`config.mk`:
```
export PLATFORM = asap7
export DESIGN_NAME = wb_trace_monitor
export DESIGN_NICKNAME = d
export VERILOG_FILES = /design/src/rtl/wb_trace_monitor.sv
export SDC_FILE = /design/constraint.sdc
export NUM_CORES = 1
export LEC_CHECK = 0
export BUFFER_PORTS_ARGS = -buffer_cell BUFx2_ASAP7_75t_R
export CAP_MARGIN = 10
export CORE_AREA = 1 1 38.1 38.3
export CORNER = WC
export DETAILED_ROUTE_END_ITERATION = 10
export DIE_AREA = 0 0 39.1 39.3
export PLACE_DENSITY = 0.8
export SYNTH_ARGS = -nofsm -noshare
export SYNTH_HDL_FRONTEND = slang
export SYNTH_SLANG_ARGS = --single-unit
```
`constraint.sdc`:
```
# times in ps, capacitances in fF
create_clock -name clk -period 1650 [get_ports clk]
set_input_delay 330 -clock clk [delete_from_list [all_inputs] [get_ports clk]]
set_output_delay 330 -clock clk [all_outputs]
set_load 2 [all_outputs]
```
`src/rtl/wb_trace_monitor.sv`:
```
// wb_trace_monitor: writeback trace FIFO with cycle/retire/drop counters and a cycle-limited capture window
module wb_trace_monitor #(
  parameter int XLEN        = 32,
  parameter int RADDR_W     = 5,
  parameter int DEPTH       = 16,
  parameter int CNT_W       = 32,
  parameter int CYCLE_LIMIT = 15
) (
  input  logic               clk,
  input  logic               reset,
  input  logic               enable,
  input  logic               wb_valid,
  input  logic [RADDR_W-1:0] wb_rd,
  input  logic [XLEN-1:0]    wb_data,
  input  logic [XLEN-1:0]    wb_pc,
  input  logic               rd_ready,
  output logic               rd_valid,
  output logic [RADDR_W-1:0] rd_rd,
  output logic [XLEN-1:0]    rd_data,
  output logic [XLEN-1:0]    rd_pc,
  output logic [CNT_W-1:0]   cycle_count,
  output logic [CNT_W-1:0]   retire_count,
  output logic [CNT_W-1:0]   drop_count,
  output logic               full,
  output logic               empty,
  output logic               done,
  output logic               overflow
);
  localparam int AW = $clog2(DEPTH);
  localparam logic [AW:0] DEP = (AW+1)'(DEPTH);
  logic [RADDR_W+2*XLEN-1:0] mem [DEPTH];
  logic [AW-1:0] head, tail;
  logic [AW:0] occ;
  logic cap, pop, push, drop, tick;
  assign tick = enable && !done;
  assign cap = wb_valid && wb_rd != '0 && tick;
  assign pop = rd_valid && rd_ready;
  assign push = cap && (!full || pop);
  assign drop = cap && full && !pop;
  assign full = occ == DEP;
  assign empty = occ == '0;
  assign rd_valid = !empty;
  assign {rd_rd, rd_data, rd_pc} = mem[head];
  always_ff @(posedge clk)
    if (push && reset) mem[tail] <= {wb_rd, wb_data, wb_pc};
  always_ff @(posedge clk) begin
    if (!reset) begin
      head <= '0;
      tail <= '0;
      occ <= '0;
      cycle_count <= '0;
      retire_count <= '0;
      drop_count <= '0;
      done <= 1'b0;
      overflow <= 1'b0;
    end else begin
      if (push) tail <= tail + 1'b1;
      if (pop) head <= head + 1'b1;
      occ <= occ + (AW+1)'(push) - (AW+1)'(pop);
      if (tick && cycle_count != '1) cycle_count <= cycle_count + 1'b1;
      if (tick && CYCLE_LIMIT != 0 && cycle_count != '1 && cycle_count + 1'b1 == CNT_W'(CYCLE_LIMIT)) done <= 1'b1;
      if (cap && retire_count != '1) retire_count <= retire_count + 1'b1;
      if (drop && drop_count != '1) drop_count <= drop_count + 1'b1;
      if (drop) overflow <= 1'b1;
    end
  end
endmodule

```
==> impl_results.md, run 1 <==
- IO Count: 244
- Post-cts resize count: 0
- Max Slew Vio Count: 15
- P_sw: 581 µW
- Tmin final: 1282 ps
- First-pass GRT wire length: 25700 µm
- Reg power frac: 42.3%
- Sequential fraction of the synthesis area: 43.3%
- CP startpoint kind: flip-flop
- Routed vias: 54459
- Max_slew headroom: -1.77%
- Worst setup EP type: output port
- Clock sink count: 1219
- Global route total overflow: 0
- Die width: 39.1 µm
- Critical Path End: rd_data[18]
- Placer Congestion: 0.551
- Longest Clk Path Bufs: 3
- Fmax: 780 MHz
- Failing checks: max-slew violations
- Die area: 1540 µm²
- Hold Buf Count CTS: 0
- DRT iter0 DRCs: 1439
- Final Cell Area: 842 µm²
- CP arrival: 952 ps
- Largest net degree at the start of global routing: 105
- Clock share of power: 25.6%
- Initial cell density of the core: 59.9%
- Fin. Hold Viols: 0
- Cell Area, Placed: 813 µm²
- Clock root cell: BUFx8
- CTS buffer count: 68
- Final-report setup violation count: 0
- Diode count: 0
- Number of port buffers: 243
- CP max FO: 78
- Main synth FF type: DFFHQNx1
- Detailed Place HPWL: 9430 µm
- Slew at the pin with the worst max-slew slack: 326 ps
- Post-route antenna net violation count: 0
- Crit path cell chain: BUFx5 -> BUFx5 -> NAND2x1 -> OA211x2 -> OR3x1 -> AND3x1 -> AO21x1 -> BUFx2
- Logic pwr share: 32.1%
- Layout cell share with drive strength beyond 1: 18.6%
- Avg Inst Size Synth: 0.124 µm²
- Die Ht: 39.3 µm
- Final WL: 16800 µm
- Via density: 7.96
- Hold crit path type: flip-flop to flip-flop
- Max-cap violations: 0
- Max H-tree Level: 3
- Reg2Reg Depth: 9
- Final period utilization: 77.7%
- P&R area growth vs syn: 2.57%
- Critical-path top delay cell: DFFHQNx3
- Post-Synthesis Cells: 6633
- Total GRT Usage: 12.8%
- Yosys reg bits: 1219
- Synth Warn #: 1
- Status: finished with violations
- Critical Path Max Stage Delay: 173 ps
- Worst Path Required: 1320 ps
- Post-Syn Area: 820 µm²
- Final #Nets: 6519
- Remaining DRCs: 0
- Leakage: 10.5 µW
- Post-synthesis cell type count: 38
- Drt first pass iters: 6
- FILL cells: 6962
- Setup TNS Final: 0 ps
- FF-to-FF setup slack: 862 ps
- Cell internal pwr: 1370 µW
- Post-synth ARST share: 0%
- Wire length per cell: 2.45 µm
- Sw frac: 29.6%
- Syn_nets: 6708
- Clock-pin slew on the worst setup and hold paths: 24 ps
- Crit Path Class: flip-flop to output port
- Setup Fix Bufs, Post-CTS: 0
- Clock skew: 15.2 ps
- Core region area: 1370 µm²
- Worst VDD drop: 1.20 mV
- TritonCTS clock tree: done
- RSZ-0062 raised after global routing: no
- Worst-skew pair later-pin latency: 152 ps
- Row cnt: 137
- Reg2reg end: mem[8][44]
- Vias in the first global route: 48994
- Critical Path Most Common Cell: BUFx5
- Pwr per Cell Area: 2330 nW/µm²
- Worst R2R Start: done
==> Yosys cell counts (34+ instances only) <==
cell / number / area (µm²)
OAI21x1: 99 / 11.5
XNOR2x2: 34 / 5.45
NAND2x1: 524 / 45.8
INVx1: 602 / 26.3
OA21x2: 74 / 7.55
AO21x1: 1332 / 117
AND3x1: 135 / 11.8
BUFx3: 91 / 7.96
AND2x2: 53 / 4.64
BUFx2: 479 / 34.9
NOR2x1: 1123 / 98.2
OA211x2: 501 / 58.4
DFFHQNx1: 1219 / 355
OR3x1: 189 / 16.5
OR2x2: 86 / 7.52
==> critical path: cells and delay by family, from the launching register on <==
family / cells / cell delay (ps)
AND/OR/NAND/NOR: 3 / 102
flip-flops: 1 / 173
AO/OA/AOI/OAI: 2 / 104
buffers and inverters: 3 / 320
==> flip-flops by register name, indices dropped and copies added, names as in the netlist, named ones only <==
register,cells
cycle_count,32
mem,1104
head,4
occ,5
retire_count,32
done,1
overflow,1
drop_count,32
tail,4
==> per-layer routing <==
| layer | part of all wire (%) | up-vias | routed length (µm) | global-route usage, % |
|---|---|---|---|---|
| M7 | 0 | - | 0 | 0 |
| M6 | 0 | 0 | 0 | 0 |
| M5 | 1.8 | 0 | 300 | 1.62 |
| M4 | 12 | 273 | 1990 | 3.22 |
| M3 | 48 | 3070 | 8090 | 26.4 |
| M2 | 38 | 29727 | 6380 | 31.0 |
| M1 | - | 21389 | - | - |
==> cells in the final DEF (no fill, tap or decap), types with 6 or more instances in the layout <==
| cell type | count |
|---|---|
| AO21x1 | 1332 |
| DFFHQNx1 | 1215 |
| NOR2x1 | 1123 |
| INVx1 | 598 |
| NAND2x1 | 524 |
| OA211x2 | 501 |
| BUFx2 | 268 |
| OR3x1 | 189 |
| AND3x1 | 135 |
| OAI21x1 | 99 |
| OR2x2 | 86 |
| OA21x2 | 74 |
| BUFx16f | 63 |
| AND2x2 | 53 |
| XNOR2x2 | 34 |
| BUFx5 | 28 |
| OR4x1 | 27 |
| BUFx3 | 17 |
| BUFx6f | 15 |
| OR5x1 | 13 |
| BUFx4f | 11 |
| BUFx8 | 9 |
| INVx3 | 9 |
| AND4x1 | 8 |
| AOI21x1 | 6 |
| BUFx10 | 6 |
==> final cells by class <==
| class | count | area (µm²) | area share [%] |
|---|---|---|---|
| Clock buffer | 107 | 26.3 | 3.13 |
| Clock inverter | 14 | 2.26 | 0.269 |
| Inverter | 602 | 26.5 | 3.15 |
| Multi-Input combinational cell | 4241 | 396 | 47.0 |
| Sequential cell | 1219 | 356 | 42.3 |
| Tap cell | 343 | 10.0 | 1.19 |
| Timing Repair Buffer | 312 | 25.3 | 3.01 |
==> power groups by stage <==
stage | clock network, µW | registers, µW | logic [µW]
global placement | 0 | 851 | 624
detailed placement | 0 | 851 | 627
finish | 500 | 829 | 629
CTS | 503 | 829 | 630
floorplan | 0 | 842 | 543
global route | 523 | 832 | 658
==> kinds of logic after synthesis <==
logic type	Yosys count	synth area share [%]
compound gates	2020	23.9
fa+ha+maj	1	0.0249
xor+xnor	40	0.789
flops	1219	43.3
simple gates	2180	23.5
buf+inv	1173	8.47
==> per-stage QoR <==
step	std cells	hold slack [ps]	total power [µW]	utilization [%]	setup WS, ps
2_1_floorplan	6633	76.3	1380	-	850
3_3_place_gp	6717	79.3	1480	59.3	558
3_5_place_dp	6717	80.9	1480	59.3	572
4_1_cts	6838	81.0	1960	61.4	398
5_1_grt	6838	83.0	2010	61.4	357
6_report	6838	79.9	1960	61.4	368
==> how the worst min path moves through the flow <==
stage,startpoint,endpoint,slack [ps],cells after the start
floorplan,drop_count[31],drop_count[31],76,1
global placement,drop_count[31],drop_count[31],79,1
detailed placement,overflow,overflow,81,1
CTS,overflow,overflow,81,1
global route,overflow,overflow,83,1
finish,overflow,overflow,80,1
Power figures use the tool's default switching activity.
==> inputs of run 2 (changes only) <==
--- a/config.mk
+++ b/config.mk
@@ -7,11 +7,11 @@
 export LEC_CHECK = 0
 export BUFFER_PORTS_ARGS = -buffer_cell BUFx2_ASAP7_75t_R
 export CAP_MARGIN = 10
-export CORE_AREA = 1 1 38.1 38.3
+export CORE_AREA = 1 1 39.4 39.6
 export CORNER = WC
 export DETAILED_ROUTE_END_ITERATION = 10
-export DIE_AREA = 0 0 39.1 39.3
-export PLACE_DENSITY = 0.8
+export DIE_AREA = 0 0 40.4 40.6
+export PLACE_DENSITY = 0.78
 export SYNTH_ARGS = -nofsm -noshare
 export SYNTH_HDL_FRONTEND = slang
 export SYNTH_SLANG_ARGS = --single-unit
==> constraint.sdc (replaced) <==
# times in ps, capacitances in fF
create_clock -name clk -period 1110 [get_ports clk]
set_input_delay 222 -clock clk [delete_from_list [all_inputs] [get_ports clk]]
set_output_delay 222 -clock clk [all_outputs]
set_load 2 [all_outputs]
==> impl_results.md, run 2 (same netlist as run 1, synthesis figures left out) <==
- Die area: 1640 µm² (+6.7%)
- Clock skew: 15.1 ps (-0.0650 ps)
- CP startpoint kind: flip-flop
- Via density: 7.89 (-0.96%)
- Wire length per cell: 2.39 µm (-2.3%)
- FILL cells: 7352 (+5.6%)
- Slew at the pin with the worst max-slew slack: 279 ps (-46.7 ps)
- Critical Path Max Stage Delay: 161 ps (-11 ps)
- Tmin final: 1016 ps
- Max Slew Vio Count: 0 (-15)
- Commonest non-fill, non-tap cell in the layout: AO21x1
- Final-report setup violation count: 0 (unchanged)
- Core region area: 1470 µm² (+7.3%)
- Multi-input logic area: 396 µm² (unchanged)
- Max H-tree Level: 3 (unchanged)
- Final #Nets: 6554 (+0.54%)
- Pwr per Cell Area: 3470 nW/µm² (+49%)
- Hold crit path type: flip-flop to flip-flop
- FF-to-FF setup slack: 412 ps (-450 ps)
- Largest net degree at the start of global routing: 96 (-8.6%)
- Setup TNS Final: 0 ps (unchanged)
- Number of port buffers: 243 (unchanged)
- Final WL: 16500 µm (-1.6%)
- RSZ-0062 raised after global routing: no
- Worst Hold End: drop_count[31]
- CP arrival: 794 ps (-158 ps)
- Origin of the worst min-delay path: drop_count[31]
- Top reg by flops: mem
- Routed vias: 54307 (-0.28%)
- Vias in the first global route: 48522 (-0.96%)
- Reg2reg end: mem[0][44]
- Total GRT Usage: 11.7% (-1.0 points)
- Longest Clk Path Bufs: 3 (unchanged)
- Final period utilization: 91.6%
- DP Cell Count: 6764 (+0.70%)
- Worst setup EP type: output port
- Crit Path Class: flip-flop to output port
- Die Ht: 40.6 µm (+3.3%)
- DRT iter0 DRCs: 1467 (+1.9%)
- Fin. Hold Viols: 0 (unchanged)
- Max_slew headroom: 12.8% (+15 points)
- Leakage: 10.7 µW (+1.5%)
- Clock-pin slew on the worst setup and hold paths: 25 ps (about the same)
- Commonest cells after routing, fill and taps aside: AO21x1, DFFHQNx1, NOR2x1, INVx1, NAND2x1
- Diode count: 0 (unchanged)
- Crit path cell chain: INVx4 -> BUFx6f -> OA211x2 -> OR3x1 -> AND3x1 -> AO21x1 -> BUFx2
- CP max FO: 54 (-31%)
- Worst-skew pair later-pin latency: 148 ps (-4 ps)
- CP top delay family: buffers and inverters
- Drt first pass iters: 4 (-2)
- Register area: 356 µm² (unchanged)
- Status: finished, final reports clean
- Hold path cells: 1 (unchanged)
- Detailed Place HPWL: 9850 µm (+4.4%)
- Initial cell density of the core: 55.8% (-4.1 points)
- Clock root cell: BUFx8
- Reg2Reg Depth: 8 (-1)
- P&R area growth vs syn: 3.19%
- Global route total overflow: 0 (unchanged)
- Worst R2R Start: done
- Max-cap violations: 0 (unchanged)
- Worst Path Required: 888 ps (-432 ps)
- Post-route antenna net violation count: 0 (unchanged)
- Critical-path top delay cell: DFFHQNx3
- CTS buffer count: 69 (+1.5%)
- Post-cts resize count: 0 (unchanged)
- TritonCTS clock tree: done
- First-pass GRT wire length: 25400 µm (-1.2%)
- Hold Buf Count CTS: 0 (unchanged)
- Layout cell share with drive strength beyond 1: 19.0% (+0.42 points)
- Placer Congestion: 0.554 (+0.45%)
- Remaining DRCs: 0 (unchanged)
- Row cnt: 142 (+3.6%)
- Final Non-Filler Cells: 6885 (+0.69%)
- IO Count: 244 (unchanged)
- Worst VDD drop: 2.05 mV (+72%)
- Setup Fix Bufs, Post-CTS: 0 (unchanged)
- Fmax: 984 MHz
- Flip-flop count of the largest register after layout: 1104 (unchanged)
- Die width: 40.4 µm (+3.3%)
- Buffer and inverter count on the worst path: 3 (unchanged)
- Clock sink count: 1219 (unchanged)
==> run 2: cell types whose count changed in the layout (fill, tap and decap cells not counted), sizes merged <==
cell,delta
BUF,+32
CKINVDC,-2
INV,+4
==> run 2: area by class of cell <==
type / count / share of cell area, %
clock inverters: 16 / 0.210
inverters: 602 / 3.13
flip-flops and latches: 1219 / 42.0
multi-input cells: 4241 / 46.7
repair buffers: 346 / 3.40
clock buffers: 105 / 3.31
well taps: 356 / 1.23
==> run 2: per-layer routing <==
| metal | vias to the layer above | wire, µm | global-route usage (%) |
|---|---|---|---|
| M1 | 21458 | - | - |
| M2 | 29630 | 6520 | 29.9 |
| M3 | 2971 | 7800 | 23.4 |
| M4 | 248 | 1920 | 2.53 |
| M5 | 0 | 246 | 1.53 |
| M6 | 0 | 0 | 0 |
| M7 | - | 0 | 0 |
==> run 2: stage by stage <==
stage / hold slack [ps] / cell area (µm²) / util (%) / power (µW) / setup WS, ps
final: 80.4 / 847 / 57.6 / 2940 / 93.6
after global routing: 83.7 / 847 / 57.6 / 3020 / 50.4
after CTS: 80.1 / 847 / 57.6 / 2950 / 95.5
after detailed placement: 79.1 / 817 / 55.6 / 2200 / 230
after global placement: 78.5 / 817 / 55.6 / 2190 / 238
after floorplan: 76.3 / 820 / - / 2050 / 418
==> run 2: worst reg2reg max path, delay by kind of cell (launching register included) <==
family | cells | stage delay [ps]
buffers and inverters | 1 | 122
DFF | 1 | 97
AOI/OAI and AO/OA | 2 | 109
and+or+nand+nor | 5 | 354
==> run 2: how the worst max path moves through the flow <==
stage | cells past startpoint | end
2_1_floorplan | 11 | occ[4]
6_report | 7 | rd_data[9]
5_1_grt | 8 | rd_data[17]
3_5_place_dp | 9 | mem[0][44]
4_1_cts | 7 | rd_pc[6]
3_3_place_gp | 9 | mem[0][43]
==> run 2: report_power, final <==
part | total [µW] | switching, µW | internal [µW] | leakage (µW)
logic | 937 | 449 | 482 | 6.10
clock network | 774 | 354 | 419 | 0.624
registers | 1230 | 66.4 | 1160 | 3.95
total | 2940 | 869 | 2060 | 10.7
==> inputs of run 3 (changes only) <==
--- a/config.mk
+++ b/config.mk
@@ -7,11 +7,12 @@
 export LEC_CHECK = 0
 export BUFFER_PORTS_ARGS = -buffer_cell BUFx2_ASAP7_75t_R
 export CAP_MARGIN = 10
-export CORE_AREA = 1 1 39.4 39.6
+export CORE_AREA = 1 1 38.1 38.3
 export CORNER = WC
 export DETAILED_ROUTE_END_ITERATION = 10
-export DIE_AREA = 0 0 40.4 40.6
-export PLACE_DENSITY = 0.78
+export DIE_AREA = 0 0 39.1 39.3
+export PLACE_DENSITY = 0.8
+export REMOVE_ABC_BUFFERS = 1
 export SYNTH_ARGS = -nofsm -noshare
 export SYNTH_HDL_FRONTEND = slang
 export SYNTH_SLANG_ARGS = --single-unit
==> constraint.sdc (replaced) <==
# times in ps, capacitances in fF
create_clock -name clk -period 1255 [get_ports clk]
set_input_delay 251 -clock clk [delete_from_list [all_inputs] [get_ports clk]]
set_output_delay 251 -clock clk [all_outputs]
set_load 2 [all_outputs]
==> impl_results.md, run 3 (same netlist as run 1, synthesis figures left out) <==
- Status: finished with violations
- Failing checks: max-slew violations
- CP max FO: 58 (+7.4%)
- Remaining DRCs: 0 (unchanged)
- Total Power: 2580 µW (-12%)
- CP startpoint kind: flip-flop
- Worst Path Required: 1004 ps (+116 ps)
- Initial cell density of the core: 59.9% (+4.1 points)
- First-pass GRT wire length: 25400 µm (about the same)
- Clock sink count: 1219 (unchanged)
- Top reg by flops: mem
- Total GRT Usage: 12.5% (+0.78 points)
- Final Cell Area: 844 µm² (-0.35%)
- Multi-input logic area: 396 µm² (unchanged)
- Final Non-Filler Cells: 6853 (-0.46%)
- Post-cts resize count: 0 (unchanged)
- Clock skew: 16.0 ps (+0.945 ps)
- Via density: 7.95 (+0.76%)
- Final period utilization: 86.5%
- Worst Hold Slack: 81.6 ps (+1.21 ps)
- RSZ-0062 raised after global routing: no
- Drt first pass iters: 4 (unchanged)
- Routed vias: 54467 (+0.29%)
- Max_slew headroom: -3.03% (-16 points)
- Worst setup EP type: output port
- Worst-skew pair later-pin latency: 152 ps (+4 ps)
- Clock-pin slew on the worst setup and hold paths: 24 ps (about the same)
- Final Worst Setup Slack: 170 ps (+76.0 ps)
- IO Count: 244 (unchanged)
- Commonest non-fill, non-tap cell in the layout: AO21x1
- Placer Congestion: 0.559 (+0.99%)
- Fmax: 921 MHz
- FILL cells: 6897 (-6.2%)
- Max H-tree Level: 3 (unchanged)
- Die width: 39.1 µm (-3.2%)
- Longest Clk Path Bufs: 3 (unchanged)
- Post-route antenna net violation count: 0 (unchanged)
- Max-cap violations: 0 (unchanged)
- Wire length per cell: 2.40 µm (+0.20%)
- FF-to-FF setup slack: 522 ps (+110 ps)
- Tmin final: 1085 ps
- Global route total overflow: 0 (unchanged)
- Layout cell share with drive strength beyond 1: 18.8% (-0.24 points)
- Core region area: 1370 µm² (-6.8%)
- Fin. Hold Viols: 0 (unchanged)
- Number of port buffers: 243 (unchanged)
- Cell Area, Placed: 815 µm² (-0.27%)
- Register area: 356 µm² (unchanged)
- Hold Buf Count CTS: 0 (unchanged)
- Final #Nets: 6534 (-0.31%)
- Leakage: 10.6 µW (-0.85%)
- Hold crit path type: flip-flop to flip-flop
- P&R area growth vs syn: 2.83%
- Diode count: 0 (unchanged)
- TritonCTS clock tree: done
- Largest net degree at the start of global routing: 106 (+10%)
- Post-Place Worst Slack: 334 ps (+104 ps)
- CP arrival: 834 ps (+40 ps)
- Vias in the first global route: 49201 (+1.4%)
- Slew at the pin with the worst max-slew slack: 330 ps (+50.8 ps)
- Final-report setup violation count: 0 (unchanged)
- Setup Fix Bufs, Post-CTS: 0 (unchanged)
- Worst VDD drop: 1.67 mV (-19%)
- Die area: 1540 µm² (-6.3%)
- Flip-flop count of the largest register after layout: 1104 (unchanged)
- Clock root cell: BUFx8
- DP Cell Count: 6732 (-0.47%)
- Final WL: 16400 µm (-0.27%)
- DRT iter0 DRCs: 1398 (-4.7%)
- Die Ht: 39.3 µm (-3.2%)
- CTS buffer count: 68 (-1.4%)
- Row cnt: 137 (-3.5%)
- Max Slew Vio Count: 20 (+20)
- Detailed Place HPWL: 9450 µm (-4.1%)
- Commonest cells after routing, fill and taps aside: AO21x1, DFFHQNx1, NOR2x1, INVx1, NAND2x1
- Pwr per Cell Area: 3060 nW/µm² (-12%)
- Crit Path Class: flip-flop to output port
run 3: path summary, 6_finish.rpt:
kind | from | to | cells after the start
worst max-delay path | flip-flop | rd_pc[23] | 7
worst min register to register | drop_count[31] | drop_count[31] | 1
worst max register to register | done | mem[9][41] | 8
worst min-delay path | drop_count[31] | drop_count[31] | 1
run 3: power breakdown:
group / internal [µW] / leakage [µW] / switching, µW
clock network: 355 / 0.598 / 313
logic: 428 / 6.04 / 390
registers: 1030 / 3.95 / 61.1
run 3: final cells by class:
type                       instances  share of cell area, %
sequential                      1219                   42.1
inverter                         602                   3.14
timing repair buffer             327                   3.20
tap                              343                   1.19
clock inverter                    11                  0.221
clock buffer                     110                   3.22
multi-input combinational       4241                   46.9
run 3: critical path: stages (launching register included):
cell      delay (ps)
DFFHQNx3         174
INVx4            123
BUFx5            117
OA211x2           83
OR3x1             46
AND3x1            27
AO21x1            41
BUFx2             40
run 3: per-layer routing:
metal / GRT usage, % / routed length (µm) / vias to the layer above
M3: 25.3 / 7750 / 3090
M7: 0 / 0 / -
M1: - / - / 21420
M5: 2.19 / 361 / 2
M2: 30.6 / 6290 / 29711
M6: 0 / 3 / 0
M4: 3.04 / 2030 / 244
run 3: per-stage QoR:
step,util (%),setup TNS (ps)
6_report,61.6,0
5_1_grt,61.6,0
4_1_cts,61.6,0
3_5_place_dp,59.5,0
3_3_place_gp,59.5,0
2_1_floorplan,-,-534204
